File: config.mk
export PLATFORM = ihp-sg13g2
export DESIGN_NAME = tmds_decoder
export DESIGN_NICKNAME = d
export VERILOG_FILES = /design/src/rtl/tmds_decoder.sv
export SDC_FILE = /design/constraint.sdc
export NUM_CORES = 1
export LEC_CHECK = 0
export BUFFER_PORTS_ARGS = -buffer_cell sg13g2_buf_2
export CAP_MARGIN = 20
export CORE_UTILIZATION = 45
export DETAILED_ROUTE_END_ITERATION = 8
export GPL_ROUTABILITY_DRIVEN = 0
export PLACE_DENSITY_LB_ADDON = 0.25
export SYNTH_ARGS = -nofsm -noshare
export SYNTH_HDL_FRONTEND = slang
export SYNTH_SLANG_ARGS = --single-unit
File: constraint.sdc
create_clock -name I_pix_clk -period 3.1 [get_ports I_pix_clk]
set_input_delay 0.155 -clock I_pix_clk [delete_from_list [all_inputs] [get_ports I_pix_clk]]
set_output_delay 0.155 -clock I_pix_clk [all_outputs]
set_load 0.02 [all_outputs]
File: src/rtl/tmds_decoder.sv
// tmds_decoder: receive path for one TMDS channel, placed after the 1:10
// deserializer. Finds the 10-bit word boundary from runs of control tokens,
// decodes data words to bytes and control tokens to {C1,C0}, and reports lock.
// Build option: define TMDS_BARREL_EN to align words internally with a barrel
// shifter instead of asking the deserializer for bit slips.
module tmds_decoder #(
  parameter int unsigned CTRL_RUN       = 8,
  parameter int unsigned SEARCH_TIMEOUT = 2048,
  parameter int unsigned LOSS_TIMEOUT   = 4096,
  parameter int unsigned SLIP_SETTLE    = 4
) (
  input  logic       I_pix_clk,
  input  logic       I_rst_n,
  input  logic [9:0] I_tmds,
  output logic [7:0] O_data,
  output logic [1:0] O_ctrl,
  output logic       O_de,
  output logic       O_locked,
  output logic       O_bitslip,
  output logic [3:0] O_slip_idx
);

  localparam int unsigned TMO_MAX = (SEARCH_TIMEOUT > SLIP_SETTLE) ? SEARCH_TIMEOUT : SLIP_SETTLE;
  localparam int unsigned RUN_W   = $clog2(CTRL_RUN + 1);
  localparam int unsigned TMO_W   = $clog2(TMO_MAX + 1);
  localparam int unsigned LOSS_W  = $clog2(LOSS_TIMEOUT + 1);

  localparam logic [RUN_W-1:0]  RUN_LOCK  = RUN_W'(CTRL_RUN);
  localparam logic [TMO_W-1:0]  TMO_LAST  = TMO_W'(SEARCH_TIMEOUT - 1);
  localparam logic [TMO_W-1:0]  SETL_LAST = TMO_W'(SLIP_SETTLE - 1);
  localparam logic [LOSS_W-1:0] LOSS_MAX  = LOSS_W'(LOSS_TIMEOUT);

  localparam logic [9:0] TOK_00 = 10'b1101010100;
  localparam logic [9:0] TOK_01 = 10'b0010101011;
  localparam logic [9:0] TOK_10 = 10'b0101010100;
  localparam logic [9:0] TOK_11 = 10'b1010101011;

  typedef enum logic [1:0] {
    ST_SEARCH = 2'd0,
    ST_SLIP   = 2'd1,
    ST_SETTLE = 2'd2,
    ST_LOCKED = 2'd3
  } state_e;

  state_e              state_q, state_d;
  logic [RUN_W-1:0]    run_q, run_d;
  logic [TMO_W-1:0]    tmo_q, tmo_d;
  logic [LOSS_W-1:0]   loss_q, loss_d;
  logic [3:0]          idx_q, idx_d;

  logic [9:0]          w;
  logic [9:0]          w_q;
  logic                is_tok;
  logic [1:0]          tok_val;
  logic [7:0]          q;
  logic [7:0]          dec;

  logic [7:0]          data_q;
  logic [1:0]          ctrl_q;
  logic                de_q;

`ifdef TMDS_BARREL_EN
  logic [9:0]  in_q;
  logic [9:0]  prev_q;
  logic [19:0] cat;

  // Register the raw word and its predecessor so any 10-bit window can be cut.
  always_ff @(posedge I_pix_clk or negedge I_rst_n) begin
    if (!I_rst_n) begin
      in_q   <= '0;
      prev_q <= '0;
    end else begin
      in_q   <= I_tmds;
      prev_q <= in_q;
    end
  end

  // Barrel select: the older word occupies the low bits, so idx counts
  // bits dropped from the front of the stream.
  always_comb begin
    cat = {in_q, prev_q};
    w   = cat[{1'b0, idx_q} +: 10];
  end
`else
  // External deserializer does the slipping; words arrive already aligned.
  always_comb begin
    w = I_tmds;
  end
`endif

  // Stage 1: aligned word register.
  always_ff @(posedge I_pix_clk or negedge I_rst_n) begin
    if (!I_rst_n) begin
      w_q <= '0;
    end else begin
      w_q <= w;
    end
  end

  // Control token recognition on the stage-1 word.
  always_comb begin
    is_tok  = 1'b0;
    tok_val = '0;
    case (w_q)
      TOK_00: begin is_tok = 1'b1; tok_val = 2'b00; end
      TOK_01: begin is_tok = 1'b1; tok_val = 2'b01; end
      TOK_10: begin is_tok = 1'b1; tok_val = 2'b10; end
      TOK_11: begin is_tok = 1'b1; tok_val = 2'b11; end
      default: begin is_tok = 1'b0; tok_val = '0; end
    endcase
  end

  // Data decode: undo the optional inversion, then the XOR/XNOR chain.
  always_comb begin
    q      = w_q[9] ? ~w_q[7:0] : w_q[7:0];
    dec    = '0;
    dec[0] = q[0];
    for (int unsigned i = 1; i < 8; i++) begin
      dec[i] = w_q[8] ? (q[i] ^ q[i-1]) : ~(q[i] ^ q[i-1]);
    end
  end

  // Alignment FSM state and counters.
  always_ff @(posedge I_pix_clk or negedge I_rst_n) begin
    if (!I_rst_n) begin
      state_q <= ST_SEARCH;
      run_q   <= '0;
      tmo_q   <= '0;
      loss_q  <= '0;
      idx_q   <= '0;
    end else begin
      state_q <= state_d;
      run_q   <= run_d;
      tmo_q   <= tmo_d;
      loss_q  <= loss_d;
      idx_q   <= idx_d;
    end
  end

  // Alignment FSM next state; tmo_cnt doubles as the settle counter.
  always_comb begin
    state_d = state_q;
    run_d   = run_q;
    tmo_d   = tmo_q;
    loss_d  = loss_q;
    idx_d   = idx_q;
    case (state_q)
      ST_SEARCH: begin
        run_d = is_tok ? run_q + 1'b1 : '0;
        if (run_d == RUN_LOCK) begin
          // Lock wins over a timeout landing on the same cycle.
          state_d = ST_LOCKED;
          run_d   = '0;
          tmo_d   = '0;
          loss_d  = '0;
        end else if (tmo_q == TMO_LAST) begin
          state_d = ST_SLIP;
          run_d   = '0;
          tmo_d   = '0;
          idx_d   = (idx_q == 4'd9) ? 4'd0 : idx_q + 4'd1;
        end else begin
          tmo_d = tmo_q + 1'b1;
        end
      end
      ST_SLIP: begin
        state_d = ST_SETTLE;
        tmo_d   = '0;
      end
      ST_SETTLE: begin
        if (tmo_q == SETL_LAST) begin
          state_d = ST_SEARCH;
          run_d   = '0;
          tmo_d   = '0;
        end else begin
          tmo_d = tmo_q + 1'b1;
        end
      end
      ST_LOCKED: begin
        if (is_tok) begin
          loss_d = '0;
        end else if (loss_q != LOSS_MAX) begin
          loss_d = loss_q + 1'b1;
        end
        if (!is_tok && loss_d == LOSS_MAX) begin
          state_d = ST_SEARCH;
          run_d   = '0;
          tmo_d   = '0;
          loss_d  = '0;
        end
      end
      default: begin
        state_d = ST_SEARCH;
      end
    endcase
  end

  // Stage 2 outputs, gated by the lock decision taken on this same word so
  // O_locked and the decoded outputs change together.
  always_ff @(posedge I_pix_clk or negedge I_rst_n) begin
    if (!I_rst_n) begin
      data_q <= '0;
      ctrl_q <= '0;
      de_q   <= 1'b0;
    end else if (state_d != ST_LOCKED) begin
      data_q <= '0;
      ctrl_q <= '0;
      de_q   <= 1'b0;
    end else if (is_tok) begin
      data_q <= '0;
      ctrl_q <= tok_val;
      de_q   <= 1'b0;
    end else begin
      data_q <= dec;
      de_q   <= 1'b1;
    end
  end

  assign O_data     = data_q;
  assign O_ctrl     = ctrl_q;
  assign O_de       = de_q;
  assign O_locked   = (state_q == ST_LOCKED);
  assign O_slip_idx = idx_q;
`ifdef TMDS_BARREL_EN
  assign O_bitslip  = 1'b0;
`else
  assign O_bitslip  = (state_q == ST_SLIP);
`endif

endmodule

==> flow_results.org, run 1 <==
** Outcome
- Outcome :: finished, final reports clean

** Synth
- Synth cell count leaders :: 56 x dfrbpq_1, 36 x o21ai_1, 26 x nand2_1, 18 x nor2_1
- For this run, the leading register cell type out of synthesis is dfrbpq_1.
- Multiplexer share of the synthesized area :: 0.01055
- The post-synthesis compound-gate area fraction is 0.1389.
- Share of the yosys chip area belonging to registers :: 0.5318
- Cell types occupying the most area after synthesis :: dfrbpq_1 53%, o21ai_1 6.3%, xnor2_1 4.8%
- The largest total area in the synthesized netlist belongs to dfrbpq_1.
- Post-synthesis share of cell area spent on xor and xnor gates :: 0.05628
- Top-count cell post-synth :: dfrbpq_1
- Synthesis handed over a netlist of 299 instances.
- Simple-gate share of the synthesized area :: 0.2350
- Synth warnings :: 1
- By area, the combinational part of the netlist is dominated by simple AND/OR/NAND/NOR gates.
- The synthesized design contains 56 register bits.
- A synthesized cell averages 17.25 um2.
- Mapped Area :: 5158 um2
- The number of nets in the synthesized netlist is 311.
- Portion of synthesized cell area occupied by the leading cell type :: 0.5318
- The netlist uses 29 different library cells.

** Route
- The first TritonRoute pass finished after 5 iterations.
- Total number of vias :: 2305
- Metal3 wire length :: 3801 um
- For this block, wires on Metal2 add up to 4500 um.
- The final layout contains routed wiring with a total length of 8425 um.
- After detailed routing, the number of vias per cell comes to 6.475.
- Detailed routing placed a total of 124 um of wire on Metal4.
- Number of nets still failing antenna checks after routing :: 0
- Average wire per standard cell :: 23.67 um
- For this run, design rule violations remaining after detail routing come to 0.
- Initial drt markers :: 198

** CTS
- The number of gates resized after CTS was 0.
- Clock tree from TritonCTS :: done
- TritonCTS Sinks :: 56
- Clock latency on the worst-skew pair, taken at its later pin, is 0.23 ns.
- Clock Pin Slew Worst Setup and Hold Paths :: 0.05 ns
- Counting the buffers created by CTS gives 9.
- Depth of the CTS H-tree :: 3
- Counting along the longest clock path gives a buffer depth of 2.
- Post-CTS Hold Fix Bufs :: 10
- Post CTS Setup Buffer Count :: 0
- CTS root buffer :: buf_4

** Power and ir drop
- Power density cells :: 218.5 nW/um2
- Of the total power, registers draw 0.773.
- Of the total power, the share spent switching nets is 0.1309.
- The analysis attributes to cell leakage a power of 343.6 nW.
- Cell internal power was estimated by the tool at 0.001096 W.
- Switching power :: 0.0001651 W
- The worst-case IR drop observed on VDD is 2.130 mV.
- Logic gate share of total power :: 0.029
- Of the total power, the clock network draws 0.199.

** STA
- Summed over all failing endpoints, the final setup total negative slack is 0 ns.
- In the finished design, the share of the clock period the worst path needs comes to 0.5498.
- For the pin with the worst max-slew slack, the measured transition is 0.3978 ns.
- Final hold slack :: 0.1255 ns
- The final number of hold-violating endpoints was 0.
- Setup repair after global routing missed its margin :: false
- The max-fanout violation count is 0.
- Timing would allow up to 586.7 MHz.
- Minimum setup slack in the final design :: 1.396 ns
- Final critical-path required period :: 1.704 ns
- Relative slew slack :: 0.8413
- Clock tree skew after final layout :: 0.008019 ns
- Setup violations remaining at the end of the flow were counted as 0.
- The final number of max-transition violations was 0.

** Global route
- Number of antenna violations at the first check in global routing :: 0
- Entering global routing, the biggest net connects 9 pins.
- Metal2 global-route usage :: 0.1465
- In the global route stage, Metal3 resource usage came out at 0.1016.
- The first global-routing pass estimated 14230 um of wire.
- For this run, global-route usage on Metal4 was measured as 0.
- Summed over all layers, the global routing overflow is 0.
- The layer flagged by global routing as most heavily used is Metal2.
- For this run, the total global-route usage over all layers was measured as 0.06083.
- The via count of the first global-routing pass is 2439.

** Worst setup path
- STA classifies the critical path startpoint as a flop.
- Kind of critical path :: flop to flop
- Data arrives at the worst endpoint at 1.82 ns.
- Endpoint type of the worst setup path :: flop
- Along the worst path, the maximum fanout reaches 8.
- Across all register-to-register paths, the minimum setup slack is 1.40 ns.
- Endpoint required time on the critical path :: 3.21 ns

** Cells and area
- Share of layout cells above drive strength 1 :: 0.1180
- After the last flow step, the layout net total stands at 370.
- 0 antenna diodes ended up in the layout.
- From synthesis to final layout, the design area changed by 11.92%.
- Fill cells in the final layout number 616.

** Place
- Worst slack after detailed placement :: 1.408 ns
- Once detailed placement completed, the half-perimeter wirelength came to 6153 um.
- Count of buffers from port buffering :: 28

** Die
- Top Ports :: 29
- For this configuration, the core starts out at a cell density of 0.4743.
- Tap cells :: 0
- Die footprint :: 20180 um2
- The initialized floorplan defines 27 standard-cell rows.
- Core region area :: 10880 um2
- Chip width :: 142.1 um
- DIE HEIGHT :: 142.1 um

** Worst hold path
- Hold crit path type :: primary input to asynchronous set/reset pin

** Flow run
- Max Cap Viol :: 0
path summary, 6_finish.rpt:
kind	endpoint	from	depth (start not counted)
hold / removal	tmo_q[0]	I_rst_n	1
setup reg to reg	loss_q[10]	w_q[0]	7
max in group asynchronous	loss_q[6]	I_rst_n	4
min in group I_pix_clk	run_q[3]	run_q[3]	1
hold reg to reg	run_q[3]	run_q[3]	1
setup / recovery	loss_q[10]	w_q[0]	7
flip-flops by register name, summed over array words and instances, names as in the netlist:
signal and count:
O_slip_idx 4, w_q 10, tmo_q 12, run_q 4, O_ctrl 2, loss_q 13
O_data 8, state_q 2, O_de 1
metrics by stage:
step,area (um2),instances,utilization,total power (W)
3_3_place_gp,5479,337,0.5038,0.001016
6_report,5773,356,0.5309,0.001261
4_1_cts,5773,356,0.5309,0.001272
5_1_grt,5773,356,0.5309,0.001302
2_1_floorplan,5158,299,-,0.0009995
3_5_place_dp,5479,337,0.5038,0.001017
area by class of cell:
type | count | area [um2] | share of cell area
clock buffer | 9 | 130.6 | 0.02263
inverter | 17 | 92.53 | 0.01603
multi-input combinational | 220 | 2273 | 0.3938
sequential | 56 | 2743 | 0.4752
timing repair buffer | 54 | 533.4 | 0.09239
metal layers:
metal	vias up	part of all wire
Metal1	1215	-
Metal2	1058	0.53
Metal3	32	0.45
Metal4	0	0.015
Metal5	-	0
power groups by stage:
stage	sequential [W]	combinational, W	clock, W
after global routing	0.000972	0.0000401	0.000289
after CTS	0.000974	0.0000368	0.000262
after global placement	0.000988	0.0000286	0
after detailed placement	0.000988	0.0000290	0
final	0.000974	0.0000363	0.000251
after floorplan	0.000987	0.0000122	0
layout by cell type (no fill, tap or decap), types with 13 or more instances in the layout:
cell      netlist  layout
a21o_1         17      17
a21oi_1        14      14
buf_1           3      16
buf_2           3      28
dfrbpq_1       56      56
inv_1          17      17
nand2_1        26      26
nor2_1         18      18
nor3_1         13      13
o21ai_1        36      36
xnor2_1        17      17
cell families after synthesis:
kind of cell | count (synthesis)
AO/OA/AOI/OAI | 71
XOR/XNOR | 20
buffers and inverters | 23
flip-flops | 56
multiplexers | 3
AND/OR/NAND/NOR | 126
worst max-delay path: stages, from the launching register on:
cell and delay (ns):
dfrbpq_1 0.22, or4_1 0.24, nor4_2 0.22, o21ai_1 0.28, o21ai_1 0.19, buf_1 0.23, o21ai_1 0.08, mux2_1 0.13
No activity file was read; power rests on OpenSTA's default activity.
==> inputs of run 2 (changes only) <==
==> constraint.sdc (replaced) <==
create_clock -name I_pix_clk -period 1.4 [get_ports I_pix_clk]
set_input_delay 0.07 -clock I_pix_clk [delete_from_list [all_inputs] [get_ports I_pix_clk]]
set_output_delay 0.07 -clock I_pix_clk [all_outputs]
set_load 0.02 [all_outputs]
==> flow_results.org, run 2 (synthesis results as in run 1) <==
** Cells and area
- Most flop-heavy register :: loss_q
- The area growth from synthesis to layout is 18.36%.
- The library cell used most frequently in the layout, excluding fill and tap cells, is dfrbpq_1.
- Share of layout cells above drive strength 1 :: 0.1662 (+0.04826)
- Net count of the finished layout :: 399 (+7.8%)
- The multi-input combinational cell area came to 2313 um2 (+1.8%).
- The largest registers in the layout are loss_q: 13 flops, tmo_q: 12 flops, w_q: 10 flops.
- The number of inserted diodes is 0 (unchanged).
- Number of fill cells :: 580 (-5.8%)
- The number of flip-flops in the largest register is 13 (unchanged).
- The area taken by flip-flops and latches came to 2754 um2 (+0.40%).
- The final design utilization was 0.5614 (+0.03053).
- The top cell types in the final layout, fill and taps aside, are 50 x dfrbpq_1, 36 x o21ai_1, 36 x buf_1, 32 x buf_2, 25 x nand2_1.

** STA
- Maximum clock frequency :: 755.9 MHz (+29%)
- The setup clock skew after layout came to 0.01017 ns (+0.002150 ns).
- Count of final max-slew check failures :: 0 (unchanged)
- Setup repair after global routing missed its margin :: true
- Final critical-path required period :: 1.323 ns (-0.3814 ns)
- Relative slew slack :: 0.8495 (+0.008176)
- Setup Total Neg Slack :: 0 ns (unchanged)
- Slew of the pin with the lowest slew margin :: 0.3773 ns (-0.02050 ns)
- The total of endpoints with negative setup slack in the final report came to 0 (unchanged).
- The final number of hold-violating endpoints is 0 (unchanged).
- The portion of the clock cycle consumed by the worst path in the final layout was 0.9450 (+0.3952).
- The max-fanout violation count came to 0 (unchanged).

** CTS
- The clock sink total is 56 (unchanged).
- The tree is rooted in a buf_4.
- TritonCTS built the clock tree.
- The maximum level of the CTS H-tree was 3 (unchanged).
- The CTS clock-pin slew for the worst setup and hold paths came to 0.05 ns (about the same).
- TritonCTS Buffers :: 9 (unchanged)
- Max Root-Sink Buffers :: 2 (unchanged)
- Later-pin clock latency in the skew report :: 0.23 ns (about the same)

** Global route
- The via count of the first global-routing pass came to 2468 (+1.2%).
- The overall global routing resource usage was 0.06229 (+0.001460).
- Number of antenna violations at the first check in global routing :: 0 (unchanged)
- The total global routing overflow is 0 (unchanged).
- Largest net degree at the start of global routing :: 9 (unchanged)
- The wire length of the first global-routing pass was 14540 um (+2.2%).

** Power and ir drop
- The largest vdd supply drop was 3.627 mV (+70%).
- The power density normalized to cell area came to 458.6 nW/um2 (+110%).
- Standby leakage power :: 330.4 nW (-3.8%)

** Worst setup path
- Critical path buffer and inverter count :: 1 (unchanged)
- Most common cell on crit path :: o21ai_1
- Walking the worst path, the cells encountered are nor4_2 -> and4_1 -> a22oi_1 -> o21ai_1 -> buf_2 -> o21ai_1 -> a21o_1.
- The kind of cell with the highest combined delay along the critical path is compound AO/OA/AOI/OAI gates.
- The worst setup path is launched from a flop.
- Arrival time at the worst endpoint :: 1.45 ns (-0.37 ns)
- By startpoint and endpoint, the worst setup path is classified as flop to flop.
- The critical-path maximum fanout is 6 (-2).
- Endpoint required time on the critical path :: 1.53 ns (-1.68 ns)
- The largest individual stage delay along the critical path comes from the cell dfrbpq_1.
- The maximum single-stage delay on the critical path came to 0.24 ns (-0.04 ns).
- The worst setup path is captured at a flop.

** Route
- The length of the first detailed-routing pass in iterations is 4 (-1).
- The number of remaining DRC errors was 0 (unchanged).
- Top routing layer in use :: Metal4
- Routed WL :: 8793 um (+4.4%)
- Routed Metal4 length :: 177 um (+43%)
- Initial drt markers :: 221 (+12%)
- Total number of vias :: 2385 (+3.5%)
- The routed wirelength normalized by instance count is 22.84 um (-3.5%).
- WL Metal2 :: 4842 um (+7.6%)
- Metal3 wire length :: 3773 um (-0.74%)
- The number of antenna-violating nets in the routed design was 0 (unchanged).
- The vias per cell is 6.195 (-4.3%).

** Flow run
- The number of maximum-capacitance constraint violations is 0 (unchanged).

** Die
- The total number of placement rows came to 27 (unchanged).
- DIE HEIGHT :: 142.1 um (unchanged)
- The x dimension of the die was 142.1 um (unchanged).
- The die area was 20180 um2 (unchanged).
- The I/O pin total is 29 (unchanged).
- The number of well-tap cells placed was 0 (unchanged).
- The starting density of the core was 0.4743 (unchanged).
- Core region area :: 10880 um2 (unchanged)

** Place
- DPL Wire Length :: 6446 um (+4.8%)
- Count of buffers from port buffering :: 28 (unchanged)

** Worst hold path
- Hold crit path type :: primary input to asynchronous set/reset pin

** Outcome
- Outcome :: finished, final reports clean
[run 2: cell types whose count changed in the layout (fill, tap and decap cells not counted), sizes merged]
cell	before	now
buf	53	82
[run 2: repair_timing]
item / CTS / global route
hold endpoints to repair: 10 / 0
endpoints found under the setup margin: 0 / 38
setup buffers: 0 / 10
hold buffers: 10 / 0
gates resized for setup: 0 / 16
[run 2: where the power goes]
part	total, W	switching (W)	internal [W]
Sequential	0.00216	0.00000920	0.00215
Combinational	0.0000861	0.0000414	0.0000447
Clock	0.000555	0.000318	0.000237
Total	0.00280	0.000368	0.00243
[run 2: per-layer routing]
metal | vias up | track usage
Metal5 | - | 0
Metal4 | 0 | 0.0006922
Metal3 | 37 | 0.09947
Metal2 | 1069 | 0.1553
Metal1 | 1279 | -
[run 2: worst paths after layout]
| check | start | end | slack (ns) | cells past startpoint |
|---|---|---|---|---|
| setup reg to reg | loss_q[8] | tmo_q[6] | 0.08 | 7 |
| hold / removal | I_rst_n | w_q[5] | 0.04 | 1 |
| setup / recovery | loss_q[8] | tmo_q[6] | 0.08 | 7 |
| min in group I_pix_clk | run_q[3] | run_q[3] | 0.29 | 1 |
| hold reg to reg | run_q[3] | run_q[3] | 0.29 | 1 |
| max in group asynchronous | I_rst_n | O_ctrl[0] | 0.88 | 3 |
[run 2: cell type report]
| class | instances | share of cell area |
|---|---|---|
| Clock buffer | 9 | 0.02140 |
| Timing Repair Buffer | 83 | 0.1334 |
| Inverter | 17 | 0.01516 |
| Multi-Input combinational cell | 220 | 0.3789 |
| Sequential cell | 56 | 0.4511 |
[run 2: per-stage QoR]
| step | hold WS (ns) | cells | power (W) | instance area (um2) | worst slack, ns |
|---|---|---|---|---|---|
| after floorplan | 0.1022 | 299 | 0.002213 | 5158 | 0.06558 |
| after global placement | 0.1607 | 356 | 0.002253 | 5650 | 0.07709 |
| after detailed placement | 0.1609 | 356 | 0.002253 | 5650 | 0.03119 |
| after CTS | 0.04169 | 375 | 0.002813 | 5944 | 0.02090 |
| after global routing | 0.02584 | 385 | 0.002882 | 6105 | -0.03839 |
| final | 0.04424 | 385 | 0.002800 | 6105 | 0.07706 |
==> inputs of run 3 (changes only) <==
--- a/config.mk
+++ b/config.mk
@@ -10,6 +10,7 @@
 export CORE_UTILIZATION = 45
 export DETAILED_ROUTE_END_ITERATION = 8
 export GPL_ROUTABILITY_DRIVEN = 0
+export HOLD_SLACK_MARGIN = 0.15
 export PLACE_DENSITY_LB_ADDON = 0.25
 export SYNTH_ARGS = -nofsm -noshare
 export SYNTH_HDL_FRONTEND = slang
==> flow_results.org, run 3 (synthesis results as in run 1) <==
** Route
- Initial DRT Pass Iterations :: 4 (unchanged)
- The routed wirelength normalized by instance count was 22.76 um (-0.35%).
- Total number of vias :: 2379 (-0.25%)
- The routed length on Metal3 is 3778 um (+0.13%).
- The number of antenna-violating nets in the routed design came to 0 (unchanged).
- The total Metal4 wirelength after detailed routing is 200 um (+13%).
- The total wire length after detailed routing came to 8785 um (about the same).
- The number of remaining DRC errors was 0 (unchanged).
- Initial drt markers :: 250 (+13%)
- WL Metal2 :: 4806 um (-0.74%)
- The vias per cell was 6.163 (-0.51%).

** Die
- Top Ports :: 29 (unchanged)
- Site Rows :: 27 (unchanged)
- The vertical die dimension was 142.1 um (unchanged).
- Tap cells :: 0 (unchanged)
- Chip width :: 142.1 um (unchanged)
- Die footprint :: 20180 um2 (unchanged)
- The starting density of the core came to 0.4743 (unchanged).
- Core region area :: 10880 um2 (unchanged)

** CTS
- The clock buffer count from CTS came to 9 (unchanged).
- The cell sitting at the root of the clock tree is a buf_4.
- Later-pin clock latency in the skew report :: 0.23 ns (about the same)
- The CTS clock-pin slew for the worst setup and hold paths was 0.05 ns (about the same).
- The buffer depth of the longest clock path came to 2 (unchanged).
- The maximum level of the CTS H-tree was 3 (unchanged).
- The clock sink total is 56 (unchanged).
- Clock tree from TritonCTS :: done

** STA
- The setup clock skew after layout came to 0.009606 ns (-0.0005626 ns).
- The portion of the clock cycle consumed by the worst path in the final layout was 0.9393 (-0.005630).
- Final critical-path required period :: 1.315 ns (-0.007882 ns)
- Pins over their fanout limit :: 0 (unchanged)
- The measured slew at the worst slew-check pin is 0.3719 ns (-0.005426 ns).
- Setup repair after global routing could not meet its margin everywhere.
- Count of final max-slew check failures :: 0 (unchanged)
- Final setup violation count :: 0 (unchanged)
- The post-route worst hold slack came to 0.2868 ns (+0.2425 ns).
- Final hold violation count :: 0 (unchanged)
- Maximum clock frequency :: 760.4 MHz (+0.60%)
- The worst max-slew margin expressed relative to the limit is 0.8517 (+0.002164).

** Power and ir drop
- The proportion of power drawn by flip-flops and latches came to 0.771 (about the same).
- The share of power burned in combinational logic was 0.031 (about the same).
- Switching portion of total power :: 0.1311 (-0.0003226)
- Power density cells :: 457.5 nW/um2 (-0.24%)
- The largest vdd supply drop was 3.627 mV (about the same).
- Switching power :: 0.0003673 W (-0.22%)
- Standby leakage power :: 329.6 nW (-0.24%)
- The cell-internal power is 0.002433 W (about the same).
- The clock share of power was 0.198 (about the same).

** Worst hold path
- In this run the most critical hold path is launched from run_q[3].
- The tightest min-delay check is of the flop to flop type.

** Cells and area
- Share of layout cells above drive strength 1 :: 0.1658 (-0.0004307)
- In the layout the commonest cells are 50 x dfrbpq_1, 36 x o21ai_1, 36 x buf_1, 32 x buf_2, 25 x nand2_1.
- Most flop-heavy register :: loss_q
- Registers with the most flip-flops :: loss_q: 13 flops, tmo_q: 12 flops, w_q: 10 flops
- The count of filler cells inserted in the layout is 579 (-0.17%).
- The area growth from synthesis to layout is 18.68%.
- End-of-flow core utilization :: 0.5629 (+0.001501)
- Final design instance area without fill :: 6122 um2 (+0.27%)
- Net count of the finished layout :: 400 (+0.25%)
- The number of inserted diodes is 0 (unchanged).
- Largest register FFs :: 13 (unchanged)
- Most common cell after layout, fill and taps aside :: dfrbpq_1

** Worst setup path
- Crit path max-delay cell type :: dfrbpq_2
- Endpoint type of the worst setup path :: flop
- Arrival time at the worst endpoint :: 1.44 ns (about the same)
- The worst-case reg-to-reg path depth came to 8 (+1).
- Endpoint required time on the critical path :: 1.52 ns (about the same)
- The worst-case register-to-register setup slack was 0.08 ns (about the same).
- The critical-path maximum fanout is 4 (-2).
- Maximum single-stage delay on the critical path :: 0.21 ns (-0.03 ns)
- STA classifies the critical path startpoint as a flop.
- Following the worst setup path forward leads to its endpoint at loss_q[6].
- CP startpoint :: w_q[7]
- Capture point of the worst reg-to-reg path :: loss_q[6]
- RR Startpoint :: w_q[7]
- Traced cell by cell, the critical path runs through nand4_1 -> buf_1 -> or4_1 -> a21oi_2 -> buf_1 -> a21oi_2 -> a21o_1 -> a21o_1.
- The worst setup path is of the flop to flop kind.

** Place
- The count of buffers inserted at the top-level ports came to 28 (unchanged).
- DPL Wire Length :: 6446 um (unchanged)
- The cell area reported after detailed placement came to 5650 um2 (unchanged).

** Flow run
- Max Cap Viol :: 0 (unchanged)

** Global route
- Via count of the first global-routing pass :: 2475 (+0.28%)
- The number of antenna violations at the first check in global routing came to 0 (unchanged).
- Largest net degree at the start of global routing :: 9 (unchanged)
- The total global routing overflow came to 0 (unchanged).
- Global routing usage summed across all routing layers :: 0.06229 (unchanged)
- Global-route wire length before repair :: 14540 um (unchanged)

** Outcome
- Outcome :: finished, final reports clean
run 3: power groups by stage:
| stage | Sequential (W) | Clock (W) | Combinational [W] |
|---|---|---|---|
| global placement | 0.00219 | 0 | 0.0000670 |
| CTS | 0.00216 | 0.000573 | 0.0000860 |
| finish | 0.00216 | 0.000554 | 0.0000878 |
| floorplan | 0.00219 | 0 | 0.0000270 |
| detailed placement | 0.00219 | 0 | 0.0000673 |
| global route | 0.00216 | 0.000631 | 0.0000963 |
run 3: cell type report:
| type | count | area, um2 | area share |
|---|---|---|---|
| clock buffers | 9 | 130.6 | 0.02134 |
| inverters | 17 | 92.53 | 0.01512 |
| multi-input cells | 220 | 2313 | 0.3779 |
| flip-flops and latches | 56 | 2754 | 0.4499 |
| repair buffers | 84 | 831.0 | 0.1357 |
run 3: worst min path at each step:
| stage | slack [ns] | end | depth (start not counted) |
|---|---|---|---|
| 3_5_place_dp | 0.16 | w_q[8] | 1 |
| 2_1_floorplan | 0.10 | w_q[0] | 0 |
| 5_1_grt | 0.27 | w_q[9] | 2 |
| 3_3_place_gp | 0.16 | w_q[6] | 1 |
| 6_report | 0.29 | run_q[3] | 1 |
| 4_1_cts | 0.28 | w_q[9] | 2 |
run 3: critical path, delay by kind of cell, from the launching register on:
kind                   cells  cell delay (ns)
AO/OA/AOI/OAI              4             0.44
buffers and inverters      2             0.21
flip-flops                 1             0.21
AND/OR/NAND/NOR            2             0.36
run 3: timing repair:
item / 4_1_cts / 5_1_grt
endpoints found under the setup margin: 0 / 38
hold buffers: 11 / 0
setup buffers: 0 / 10
hold endpoints to repair: 11 / 0
gates resized for setup: 0 / 16
run 3: layer usage:
| metal | GRT usage | share of wire |
|---|---|---|
| Metal5 | 0 | 0 |
| Metal4 | 0.0006922 | 0.023 |
| Metal3 | 0.09965 | 0.43 |
| Metal2 | 0.1551 | 0.55 |
run 3: metrics by stage:
stage,setup slack (ns),TNS (ns),instances,total power [W]
5_1_grt,-0.03839,-0.08902,386,0.002884
4_1_cts,0.02090,0,376,0.002815
3_5_place_dp,0.03119,0,356,0.002253
2_1_floorplan,0.06558,0,299,0.002213
3_3_place_gp,0.07709,0,356,0.002253
6_report,0.08494,0,386,0.002801
